<file path="src/rtl/l2_port_arbiter.sv">
// Round-robin arbiter sharing the unified L2 request port between two L1 cache FSMs.
// Optional watchdog enabled by defining ARB_TIMEOUT_EN.
module l2_port_arbiter #(
    parameter int ADDRESS_WIDTH  = 32,
    parameter int LINE_WIDTH     = 128,
    parameter int TIMEOUT_CYCLES = 255
) (
    input  logic                     clk,
    input  logic                     reset,
    input  logic [ADDRESS_WIDTH-1:0] l1a_address,
    input  logic [ADDRESS_WIDTH-1:0] l1b_address,
    input  logic                     l1a_read_req,
    input  logic                     l1b_read_req,
    input  logic                     l1a_write_req,
    input  logic                     l1b_write_req,
    input  logic                     l1a_write_back_req,
    input  logic                     l1b_write_back_req,
    input  logic [LINE_WIDTH-1:0]    l1a_write_back_data,
    input  logic [LINE_WIDTH-1:0]    l1b_write_back_data,
    output logic [ADDRESS_WIDTH-1:0] l2_address,
    output logic                     l2_read_req,
    output logic                     l2_write_req,
    output logic                     l2_write_back_req,
    output logic [LINE_WIDTH-1:0]    l2_write_back_data,
    input  logic                     L2_ready,
    input  logic                     write_to_L2_verified,
    input  logic                     write_back_to_L2_verified,
    input  logic [LINE_WIDTH-1:0]    l2_read_data,
    output logic                     l1a_L2_ready,
    output logic                     l1b_L2_ready,
    output logic                     l1a_write_verified,
    output logic                     l1b_write_verified,
    output logic                     l1a_write_back_verified,
    output logic                     l1b_write_back_verified,
    output logic [LINE_WIDTH-1:0]    l1_read_data,
    output logic                     grant_id,
    output logic                     arb_busy,
    output logic                     timeout_error
);

    typedef enum logic [1:0] {IDLE = 2'd0, GRANT = 2'd1, RELEASE = 2'd2} state_t;
    typedef enum logic [1:0] {REQ_NONE, REQ_READ, REQ_WRITE, REQ_WB} req_t;

    state_t state_q, state_d;
    req_t   type_q, type_d;
    logic   rr_q, rr_d, grant_q, grant_d;
    logic   a_active, b_active, idle_pick;
    logic   sel_rd, sel_wr, sel_wb, held, strobe;
    logic   in_grant, done, timeout_hit;

    function automatic req_t pick_type(input logic rd, input logic wr, input logic wb);
        if (wb)      return REQ_WB;
        else if (wr) return REQ_WRITE;
        else if (rd) return REQ_READ;
        else         return REQ_NONE;
    endfunction

    assign a_active  = l1a_read_req | l1a_write_req | l1a_write_back_req;
    assign b_active  = l1b_read_req | l1b_write_req | l1b_write_back_req;
    assign idle_pick = (a_active && b_active) ? rr_q : b_active;

    // Reset gates the port so an aborted transaction routes nothing in the reset cycle.
    assign in_grant = (state_q == GRANT) && !reset;

    always_comb begin
        // NOTE: every combinational output gets a default first so no path infers a latch.
        sel_rd = grant_q ? l1b_read_req       : l1a_read_req;
        sel_wr = grant_q ? l1b_write_req      : l1a_write_req;
        sel_wb = grant_q ? l1b_write_back_req : l1a_write_back_req;
        held   = 1'b0;
        strobe = 1'b0;
        case (type_q)
            REQ_READ:  begin held = sel_rd; strobe = L2_ready;                  end
            REQ_WRITE: begin held = sel_wr; strobe = write_to_L2_verified;      end
            REQ_WB:    begin held = sel_wb; strobe = write_back_to_L2_verified; end
            default:   ;
        endcase
    end

    assign done = in_grant && strobe;

`ifdef ARB_TIMEOUT_EN
    localparam int CNT_W = ($clog2(TIMEOUT_CYCLES + 1) > 8) ? $clog2(TIMEOUT_CYCLES + 1) : 8;
    logic [CNT_W-1:0] cnt_q;
    logic             timeout_q;

    // Counter holds the number of GRANT cycles already elapsed; the Nth cycle trips it.
    assign timeout_hit   = in_grant && !strobe && (cnt_q == CNT_W'(TIMEOUT_CYCLES - 1));
    assign timeout_error = timeout_q;

    always_ff @(posedge clk) begin
        if (reset) begin
            cnt_q     <= '0;
            timeout_q <= 1'b0;
        end else begin
            cnt_q <= (state_q == GRANT) ? cnt_q + 1'b1 : '0;
            if (timeout_hit)
                timeout_q <= 1'b1;
        end
    end
`else
    assign timeout_hit   = 1'b0;
    assign timeout_error = 1'b0;
`endif

    always_comb begin
        state_d = state_q;
        rr_d    = rr_q;
        grant_d = grant_q;
        type_d  = type_q;
        case (state_q)
            IDLE: begin
                if (a_active || b_active) begin
                    grant_d = idle_pick;
                    type_d  = idle_pick ? pick_type(l1b_read_req, l1b_write_req, l1b_write_back_req)
                                        : pick_type(l1a_read_req, l1a_write_req, l1a_write_back_req);
                    state_d = GRANT;
                end
            end
            GRANT: begin
                if (done || timeout_hit) begin
                    state_d = RELEASE;
                    rr_d    = ~grant_q;
                end else if (!held) begin
                    state_d = RELEASE;
                end
            end
            default: state_d = IDLE;
        endcase
    end

    always_ff @(posedge clk) begin
        // NOTE: sequential state uses non-blocking assignments so all registers update together.
        if (reset) begin
            state_q <= IDLE;
            rr_q    <= 1'b0;
            grant_q <= 1'b0;
            type_q  <= REQ_NONE;
        end else begin
            state_q <= state_d;
            rr_q    <= rr_d;
            grant_q <= grant_d;
            type_q  <= type_d;
        end
    end

    assign l2_read_req        = in_grant && (type_q == REQ_READ)  && sel_rd;
    assign l2_write_req       = in_grant && (type_q == REQ_WRITE) && sel_wr;
    assign l2_write_back_req  = in_grant && (type_q == REQ_WB)    && sel_wb;
    assign l2_address         = in_grant ? (grant_q ? l1b_address : l1a_address) : '0;
    assign l2_write_back_data = in_grant ? (grant_q ? l1b_write_back_data : l1a_write_back_data) : '0;

    assign l1a_L2_ready            = done && !grant_q && (type_q == REQ_READ);
    assign l1b_L2_ready            = done &&  grant_q && (type_q == REQ_READ);
    assign l1a_write_verified      = done && !grant_q && (type_q == REQ_WRITE);
    assign l1b_write_verified      = done &&  grant_q && (type_q == REQ_WRITE);
    assign l1a_write_back_verified = done && !grant_q && (type_q == REQ_WB);
    assign l1b_write_back_verified = done &&  grant_q && (type_q == REQ_WB);

    assign l1_read_data = l2_read_data;
    assign grant_id     = grant_q;
    assign arb_busy     = in_grant;

endmodule

</file>
<file path="config.mk">
export PLATFORM = asap7
export DESIGN_NAME = l2_port_arbiter
export DESIGN_NICKNAME = d
export VERILOG_FILES = /design/src/rtl/l2_port_arbiter.sv
export SDC_FILE = /design/constraint.sdc
export NUM_CORES = 1
export LEC_CHECK = 0
export BUFFER_PORTS_ARGS = -buffer_cell BUFx2_ASAP7_75t_R
export CORE_AREA = 1.2 1.2 25 25.2
export CORNER = BC
export CTS_BUF_LIST = BUFx2_ASAP7_75t_R BUFx4_ASAP7_75t_R BUFx8_ASAP7_75t_R
export CTS_CLUSTER_DIAMETER = 15
export DETAILED_ROUTE_END_ITERATION = 10
export DIE_AREA = 0 0 26.2 26.4
export SLEW_MARGIN = 20
export SYNTH_ARGS = -nofsm -noshare
export SYNTH_HDL_FRONTEND = slang
export SYNTH_SLANG_ARGS = --single-unit
</file>
<file path="constraint.sdc">
# times in ps, capacitances in fF
create_clock -name clk -period 505 [get_ports clk]
set_clock_uncertainty 20 [all_clocks]
set_input_delay 0 -clock clk [delete_from_list [all_inputs] [get_ports clk]]
set_output_delay 0 -clock clk [all_outputs]
set_load 0.5 [all_outputs]
</file>
Word level (Yosys, flattened, before mapping)
Index checks and enable logic that the tools add are counted.
{"block": "word_totals", "register_bits": 6, "inputBits": 459, "elab_cells": 60}
{"block": "classes", "eq_ne": 6, "mux": 21, "bitwise_logic": 5, "n_reduce_logical": 24}
{"operator": "2-to-1 mux 128 bit", "count": 2}
{"operator": "2-to-1 mux 32 bit", "count": 2}
{"operator": "logical AND 1 bit", "count": 17}
{"operator": "2-to-1 mux 2 bit", "count": 8}
{"operator": "2-to-1 mux 1 bit", "count": 6}
{"operator": "case mux 1 bit (3 select lines)", "count": 2}
{"operator": "AND reduction 2 bit", "count": 3}
{"operator": "== test 2 x 1 -> 1 bit, second input constant", "count": 2}
{"operator": "== test 2 bit, second input constant", "count": 2}
{"operator": "OR 1 bit", "count": 4}
{"operator": "case mux 2 bit (2 select lines)", "count": 1}
{"operator": "!= test 3 bit, second input constant", "count": 1}
{"operator": "logical NOT 1 bit", "count": 2}
{"operator": "logical NOT 2 bit", "count": 1}
{"operator": "!= test 2 bit, second input constant", "count": 1}
{"operator": "logical OR 1 bit", "count": 1}
{"operator": "inverter 1 bit", "count": 1}

Logic depth before layout (Yosys ltp)
Gate-level depths: netlist of run 1.
{"block": "logic_depth", "word_depth": 5, "depth_mapped": 6}

Worst setup path before layout of run 1
OpenSTA, ideal clock, no wires.
{"block": "synth_timing", "path_kind": "register to register", "startpoint": "register grant_q (netlist: grant_id)", "endpoint": "register rr_q", "setup_ps": 10.1, "arrival_time_ps": 139.2, "required_ps": 474.9, "path_slack_ps": 335.7, "stages_incl_launch_ff": 5, "n_path_buf": 2, "synth_period_minus_slack_ps": 169.3, "cell_sequence": "DFFHQNx1 -> BUFx3 -> BUFx2 -> OR4x1 -> OA211x2"}
{"block": "synth_between", "elab_chain_len": 1}
{"item": "start: declaration", "line_no": "46", "source": "logic rr_q, rr_d, grant_q, grant_d;"}
{"item": "start signal: assignment", "line_no": "142", "source": "grant_q <= grant_d;"}
{"item": "inverter 1 bit", "line_no": "123", "source": "rr_d = ~grant_q;"}
{"item": "end signal: assignment", "line_no": "141", "source": "rr_q <= rr_d;"}
{"item": "end: declaration", "line_no": "46"}
No other way between the ends.
A chain may end at the register's enable or synchronous reset.

Worst setup path after layout of run 1
{"block": "layout_timing", "startpoint": "register grant_q (netlist: grant_id)", "endpoint": "output l2_address[9]"}
{"block": "layout_between", "elab_chain_len": 2}
{"item": "2-to-1 mux 32 bit (2 in a row)", "line_no": "150", "source": "assign l2_address = in_grant ? (grant_q ? l1b_address : l1a_address) : '0;"}
{"item": "end: declaration", "line_no": "20", "source": "output logic [ADDRESS_WIDTH-1:0] l2_address,"}
No other way between the ends.

==> results of run 1 <==
[cell families after synthesis]
family / count (synthesis) / synth area share [%]
buf+inv: 194 / 22.8
simple gates: 347 / 51.7
other cells: 1 / 0.0613
flops: 6 / 2.45
compound gates: 180 / 23.0
[worst min-delay path, cell delays in order]
cell and delay, ps:
BUFx2 13, AO21x1 15, AOI21x1 9, AOI221x1 10, BUFx2 13
[power breakdown]
part / switching [µW] / leakage, µW / internal, µW
Sequential: 7.51 / 0.00105 / 23.1
Clock: 7.92 / 0.000500 / 29.2
Combinational: 147 / 0.0869 / 261
[area by class of cell]
type                       count  share of cell area (%)
tap                          176                    4.31
tie                            1                  0.0368
sequential                     6                    1.50
multi-input combinational    527                    44.8
inverter                      11                   0.478
timing repair buffer         782                    48.4
clock buffer                   4                   0.502
[path summary, 6_finish.rpt]
| kind | startpoint | to | cells after the start |
|---|---|---|---|
| min | l1b_write_back_req | type_q[0] | 5 |
| max | grant_id | l2_address[9] | 5 |
| max reg2reg | grant_id | state_q[1] | 6 |
| min reg2reg | state_q[0] | state_q[1] | 2 |
[flip-flops by register name, summed over array words and instances, names as in the netlist]
| register | count |
|---|---|
| type_q | 2 |
| state_q | 2 |
| grant_id | 1 |
| rr_q | 1 |
[stage by stage]
step / cell area (µm²) / setup slack (ps) / hold slack, ps / std cells
floorplan: 71.4 / 336 / -23.3 / 728
global placement: 98.4 / 168 / -20.0 / 1232
detailed placement: 98.4 / 169 / -20.0 / 1232
CTS: 117 / 154 / -9.25 / 1484
global route: 119 / 119 / 1.50 / 1507
finish: 119 / 127 / -2.10 / 1507
[repair_timing]
action                                 CTS  global route
hold buffers                           248            22
setup buffers                            0             0
resized for setup                        0             0
endpoints found under the hold margin  134            22
[metal layers]
metal  part of all wire (%)  up-vias
M1                        -     3402
M2                       31     4199
M3                       39     1003
M4                       17      449
M5                       13        2
M6                        0        0
M7                        0        -
[cells in the final DEF (no fill, tap or decap), types with 2 or more instances in the layout]
master and count:
NAND2x1 2, DFFHQNx1 5, INVx1 8, BUFx6f 3, AOI221x1 2, BUFx2 772
AND2x2 217, BUFx8 3, AOI21x1 5, OA211x2 2, OA21x2 2, BUFx3 7
OR3x1 3, AND2x4 110, AND3x1 10, AO21x1 165
==> results.cfg, run 1 <==
[final_layout]
ff_latch_area_um2 = 1.78
fillCellCount = 2306
multiInputGateArea_um2 = 53.3
nets = 1791
drive_above_1_share_pct = 84.4
diodes = 0
area_delta_synth_final_pct = 66.7
utilization_pct = 21.1

[clock_network]
cts_root_buf = BUFx8
cts_tree = done
clk_pin_slew_ps = 8
cts_buffers = 3
cts_max_path_buffers = 2
htreeDepth = 1
insertion_delay_ps = 31
cts.sinks = 6

[worst_setup_path]
cp-end-kind = output port
cp_cell_sequence = INVx3, BUFx6f, AO21x1, AND2x4, BUFx2
worstPathRequired_ps = 485
start_kind = flop
max_stage_delay_ps = 77
path_delay_family = buffers and inverters
criticalPathCategory = flop to output port
crit_buf_inv = 3
critical_path_peak_fanout = 69
crit_arrival_ps = 358
crit_slowest_cell = DFFHQNx3
r2r_setup_slack_ps = 187

[sta]
max_slew_margin_pct = 27.1
tightest_slew_ps = 233
finalWorstPathRequiredPeriod_ps = 378
timing.final.crit_share_pct = 74.8
slew_violations = 0
hold_violations = 2
fmax_mhz = 2650
setup_violations = 0
fin_tns_setup_ps = 0
hold_slack_ps = -2.10
rsz0062_at_grt = false

[logic_synthesis]
synth.area.top_cells = AND2x2 (27%), AND2x4 (22%), AO21x1 (20%), BUFx2 (17%), BUFx12f (4.0%)
syn_inst = 728
synth_area_per_cell_um2 = 0.0980
synth-seq-area-share_pct = 2.45
async_flop_share_pct = 0
synth.ff_latch_count = 6
ys.flop_type = DFFHQNx1
synthTopCellsByCount = AND2x2 (217), AO21x1 (165), BUFx2 (165)
ys_types = 29
yosysWarnings = 1
syn_area_um2 = 71.4
synthesis.nets = 1187
yosysMostFrequentCell = AND2x2
synth_top_area_cell = AND2x2
synth_top_cell_area_share_pct = 26.6

[placement]
portBuffers = 501
gp_congestion = 0.598
hpwlAfterDp_um = 2610

[global_routing]
grt_pass1_vias = 9148
grt_pass1_wl_um = 5030
use_m3_pct = 9.88
m4_usage_pct = 4.09
grt_util_m2_pct = 10.4
grt_max_degree = 81
grt_usage_pct = 5.68
grt_busiest_layer = M2
grt_overflow = 0

[route]
num_vias = 9055
dr_wl_m3_um = 1410
routed_wl_um = 3640
route.detailed.drc = 0
routed_via_density = 6.01
post_drt_wl_per_cell_um = 2.41
drt-m2-wl_um = 1130
dr.first_iter.drc_count = 201
detail_route.first_pass.iterations = 3
ant_nets = 0
dr_wl_m4_um = 636

[worst_hold_path]
hold_path.class = primary input to flop

[floorplanning]
rows = 88
die_x_um = 26.2
core_area_um2 = 563
top_level_ports = 759
dieArea_um2 = 692
start_util_pct = 12.7
die_h_um = 26.4

[outcome]
status = finished with violations
violations = negative hold slack

[pwr]
power_leakage_uw = 0.0884
ir_drop_uv = 835
power.total_uw = 476
power_density_mw_per_mm2 = 4000

[job]
drv_cap = 0
Note: power is estimated with default switching activity, not from simulation.
==> run 2, diff against run 1 <==
- clock period: 505 -> 370 ps (I/O delays scaled with it)
==> run 2 against run 1 <==
Compared with the run above: the flow still finishes with violations (negative hold slack); hold slack worse by 1.4 ps; via count down 0.39%; global-route usage up 0.10 points.
==> results.cfg, run 2 (synthesized netlist as in run 1, its figures left out) <==
[worst_hold_path]
hold_path.class = primary input to flop

[route]
ant_nets = 0
dr_wl_m4_um = 659
routed_via_density = 5.98
dr_wl_m3_um = 1400
routed_wl_um = 3660
num_vias = 9020
top_layer_used = M5
detail_route.first_pass.iterations = 4
post_drt_wl_per_cell_um = 2.43
drt-m2-wl_um = 1130
dr.first_iter.drc_count = 163
route.detailed.drc = 0

[floorplanning]
die_h_um = 26.4
start_util_pct = 12.7
dieArea_um2 = 692
core_area_um2 = 563
rows = 88
die_x_um = 26.2
top_level_ports = 759

[final_layout]
fillCellCount = 2305
drive_above_1_share_pct = 84.5
top_regs = state_q (2), type_q (2)
area_delta_synth_final_pct = 66.8
final_common_cell = BUFx2
nets = 1792
multiInputGateArea_um2 = 53.3
ff_latch_area_um2 = 1.78
mostFrequentLayoutCells = BUFx2 (771), AND2x2 (217), AO21x1 (165)
diodes = 0

[worst_setup_path]
critical_path_peak_fanout = 84
cp-end-kind = output port
max_stage_delay_ps = 67
criticalPathCategory = flop to output port
cp_cell_sequence = BUFx6f, AND2x2, AO21x1, AND2x4, BUFx2
r2r_setup_slack_ps = 108
worstPathRequired_ps = 350
crit_arrival_ps = 306
crit_slowest_cell = DFFHQNx3
start_kind = flop

[sta]
max_slew_margin_pct = 17.1
setup_violations = 0
fin_tns_setup_ps = 0
hold_slack_ps = -3.47
fmax_mhz = 3070
timing.final.crit_share_pct = 88.0
finalWorstPathRequiredPeriod_ps = 326
tightest_slew_ps = 265
rsz0062_at_grt = false
slew_violations = 0
hold_violations = 1

[clock_network]
insertion_delay_ps = 32
cts_tree = done
cts.sinks = 6
cts_buffers = 3
cts_root_buf = BUFx8
htreeDepth = 1
cts_max_path_buffers = 2
clk_pin_slew_ps = 7
ctsResizeCount = 0
hold_buffers = 249
cts_setup_buffers = 0

[placement]
gp_congestion = 0.614
hpwlAfterDp_um = 2650
portBuffers = 501

[pwr]
power_density_mw_per_mm2 = 5450
power_leakage_uw = 0.0886
ir_drop_uv = 1370

[global_routing]
grt_usage_pct = 5.78
grt_overflow = 0
grt_max_degree = 85
grt_pass1_wl_um = 5140
grt_pass1_vias = 9162

[outcome]
status = finished with violations
violations = negative hold slack

[job]
drv_cap = 0
-- run 2: worst max-delay path: cells and delay by family, from the launching register on --
family	cells	cell delay (ps)
buffers and inverters	2	40
AOI/OAI and AO/OA	1	19
DFF	1	67
and+or+nand+nor	2	66
-- run 2: path summary, 6_finish.rpt --
path,startpoint,end,cells past startpoint
worst min-delay path,l1a_read_req,type_q[0],5
worst max-delay path,grant_id,l2_address[4],5
worst min register to register,state_q[0],state_q[1],2
worst max register to register,grant_id,state_q[1],6
-- run 2: area by class of cell --
type	instances	share of cell area, %
tie cells	1	0.0368
inverters	11	0.478
clock buffers	4	0.502
flip-flops and latches	6	1.49
well taps	176	4.31
multi-input cells	527	44.8
repair buffers	783	48.4
-- run 2: per-layer routing --
layer,global-route usage [%],up-vias
M7,0,-
M2,10.8,4161
M6,0,0
M5,3.85,0
M3,10.0,1009
M1,-,3404
M4,4.23,446
-- run 2: where the power goes --
group / total, µW / switching [µW] / internal, µW / leakage, µW
logic: 559 / 205 / 353 / 0.0871
clock network: 51.7 / 11.7 / 39.9 / 0.000500
registers: 37.8 / 6.27 / 31.5 / 0.00105
-- run 2: through the flow --
step	setup WS [ps]	utilization (%)	power, µW	std cells	area, µm²
final	44.4	21.1	648	1508	119
after global routing	55.7	21.1	675	1508	119
after CTS	84.1	20.9	642	1488	118
after detailed placement	116	17.5	528	1235	98.8
after global placement	110	17.5	526	1235	98.8
after floorplan	201	-	420	728	71.4
==> run 3, diff against run 2 <==
- BUFFER_PORTS_ARGS: -buffer_cell BUFx2_ASAP7_75t_R -> -buffer_cell BUFx4_ASAP7_75t_R
- CORE_AREA: 1.2 1.2 25 25.2 -> 1 1 24.8 25
- DIE_AREA: 0 0 26.2 26.4 -> 0 0 25.8 26
==> run 3 against run 2 <==
Compared with the run above: the run now ends clean; largest cell class unchanged; global-route usage is 0.22 points higher; worst setup slack worse by 8.6 ps; hold slack better by 4.6 ps; maximum frequency is 2.6% lower; clock-buffer cell count stayed put; sequential power is 2% higher; die area is 3.0% lower; clock power is 2% lower.
==> results.cfg, run 3 (synthesized netlist as in run 1, its figures left out) <==
[outcome]
status = completed

[clock_network]
clk_pin_slew_ps = 7
cts_max_path_buffers = 2
ctsResizeCount = 0
cts_setup_buffers = 0
cts_tree = done
cts.sinks = 6
htreeDepth = 1
insertion_delay_ps = 31
cts_buffers = 3
cts_root_buf = BUFx8

[placement]
gp_congestion = 0.617
place_area_um2 = 114
portBuffers = 501
hpwlAfterDp_um = 2660

[sta]
setup_violations = 0
fmax_mhz = 2990
slew_violations = 0
finalWorstPathRequiredPeriod_ps = 334
timing.final.crit_share_pct = 90.3
tightest_slew_ps = 185
rsz0062_at_grt = false
fin_tns_setup_ps = 0
hold_violations = 0
max_slew_margin_pct = 42.1

[floorplanning]
rows = 88
top_level_ports = 759
die_h_um = 26
die_x_um = 25.8
core_area_um2 = 565
dieArea_um2 = 671
start_util_pct = 12.6

[final_layout]
area_delta_synth_final_pct = 87.4
fin_area_um2 = 134
nets = 1793
diodes = 0
drive_above_1_share_pct = 84.5
top_regs = state_q (2), type_q (2)
final_common_cell = BUFx4
mostFrequentLayoutCells = BUFx4 (501), BUFx2 (266), AND2x2 (217)

[worst_setup_path]
r2r-end = state_q[1]
cp_cell_sequence = INVx3, BUFx6f, AO21x1, AND2x4, BUFx4
max_stage_delay_ps = 72
critical_path_peak_fanout = 65
criticalPathCategory = flop to output port
reg2reg_from = grant_id
crit_slowest_cell = DFFHQNx3
r2r_setup_slack_ps = 99
cp-end-kind = output port
crit_arrival_ps = 314
worst-r2r-cell-count = 5
start_kind = flop
worstPathRequired_ps = 350

[route]
routed_via_density = 5.93
num_vias = 8953
dr.first_iter.drc_count = 103
ant_nets = 0
route.detailed.drc = 0
detail_route.first_pass.iterations = 4
dr_wl_m3_um = 1380
drt-m2-wl_um = 1160
routed_wl_um = 3630
dr_wl_m4_um = 582
post_drt_wl_per_cell_um = 2.40

[pwr]
power_leakage_uw = 0.105
ir_drop_uv = 2030
power.total_uw = 727
power_density_mw_per_mm2 = 5440

[worst_hold_path]
hold_path.class = primary input to flop
whs_path_depth = 5
hold_start = reset
min_to = grant_id

[job]
drv_cap = 0

[global_routing]
grt_overflow = 0
grt_pass1_wl_um = 5140
grt_max_degree = 66
grt_pass1_vias = 9174
grt_usage_pct = 6.01
## run 3: cell types whose count changed in the layout (fill, tap and decap cells not counted)
cell,change
BUFx6f,-1
BUFx2,-505
BUFx4,+501
BUFx3,+6
## run 3: through the flow
step	hold WS [ps]	std cells	worst slack [ps]	util, %
2_1_floorplan	-23.3	728	201	-
3_3_place_gp	-20.0	1240	99.4	20.2
3_5_place_dp	-20.0	1240	96.2	20.2
6_report	1.08	1509	35.7	23.7
4_1_cts	-9.08	1494	62.2	23.5
5_1_grt	1.79	1509	32.4	23.7
## run 3: worst max-delay path by stage
stage	start	end	slack (ps)	cells past startpoint
6_report	grant_id	l2_write_back_data[52]	36	5
5_1_grt	grant_id	l2_write_back_data[47]	32	5
4_1_cts	grant_id	l2_address[5]	62	5
3_5_place_dp	grant_id	l2_write_back_data[74]	96	5
3_3_place_gp	grant_id	l2_address[4]	99	5
2_1_floorplan	grant_id	rr_q	201	4
## run 3: area by class of cell
class,count,area (µm²)
multi-input combinational,527,53.3
timing repair buffer,784,72.3
tie,1,0.0437
clock buffer,4,0.598
fill,2409,431
sequential,6,1.78
inverter,11,0.569
tap,176,5.13
## run 3: power breakdown
part | switching (µW) | internal (µW)
sequential | 6.87 | 31.5
clock | 10.8 | 39.9
combinational | 204 | 433
## run 3: critical path: cells and delay by family (launching register included)
family / cells / cell delay (ps)
DFF: 1 / 72
AOI/OAI and AO/OA: 1 / 27
buffers and inverters: 3 / 112
and+or+nand+nor: 1 / 14
## run 3: metal layers
| metal | vias up | part of all wire, % | global-route usage, % |
|---|---|---|---|
| M1 | 3406 | - | - |
| M2 | 4123 | 32 | 11.6 |
| M3 | 943 | 38 | 9.85 |
| M4 | 475 | 16 | 4.28 |
| M5 | 2 | 14 | 4.31 |
| M6 | 4 | 0.055 | 0.102 |
| M7 | - | 0 | 0 |
## run 3: repair_timing
action / CTS / global route
hold buffers: 250 / 15
endpoints found under the setup margin: 0 / 0
hold endpoints to repair: 134 / 15
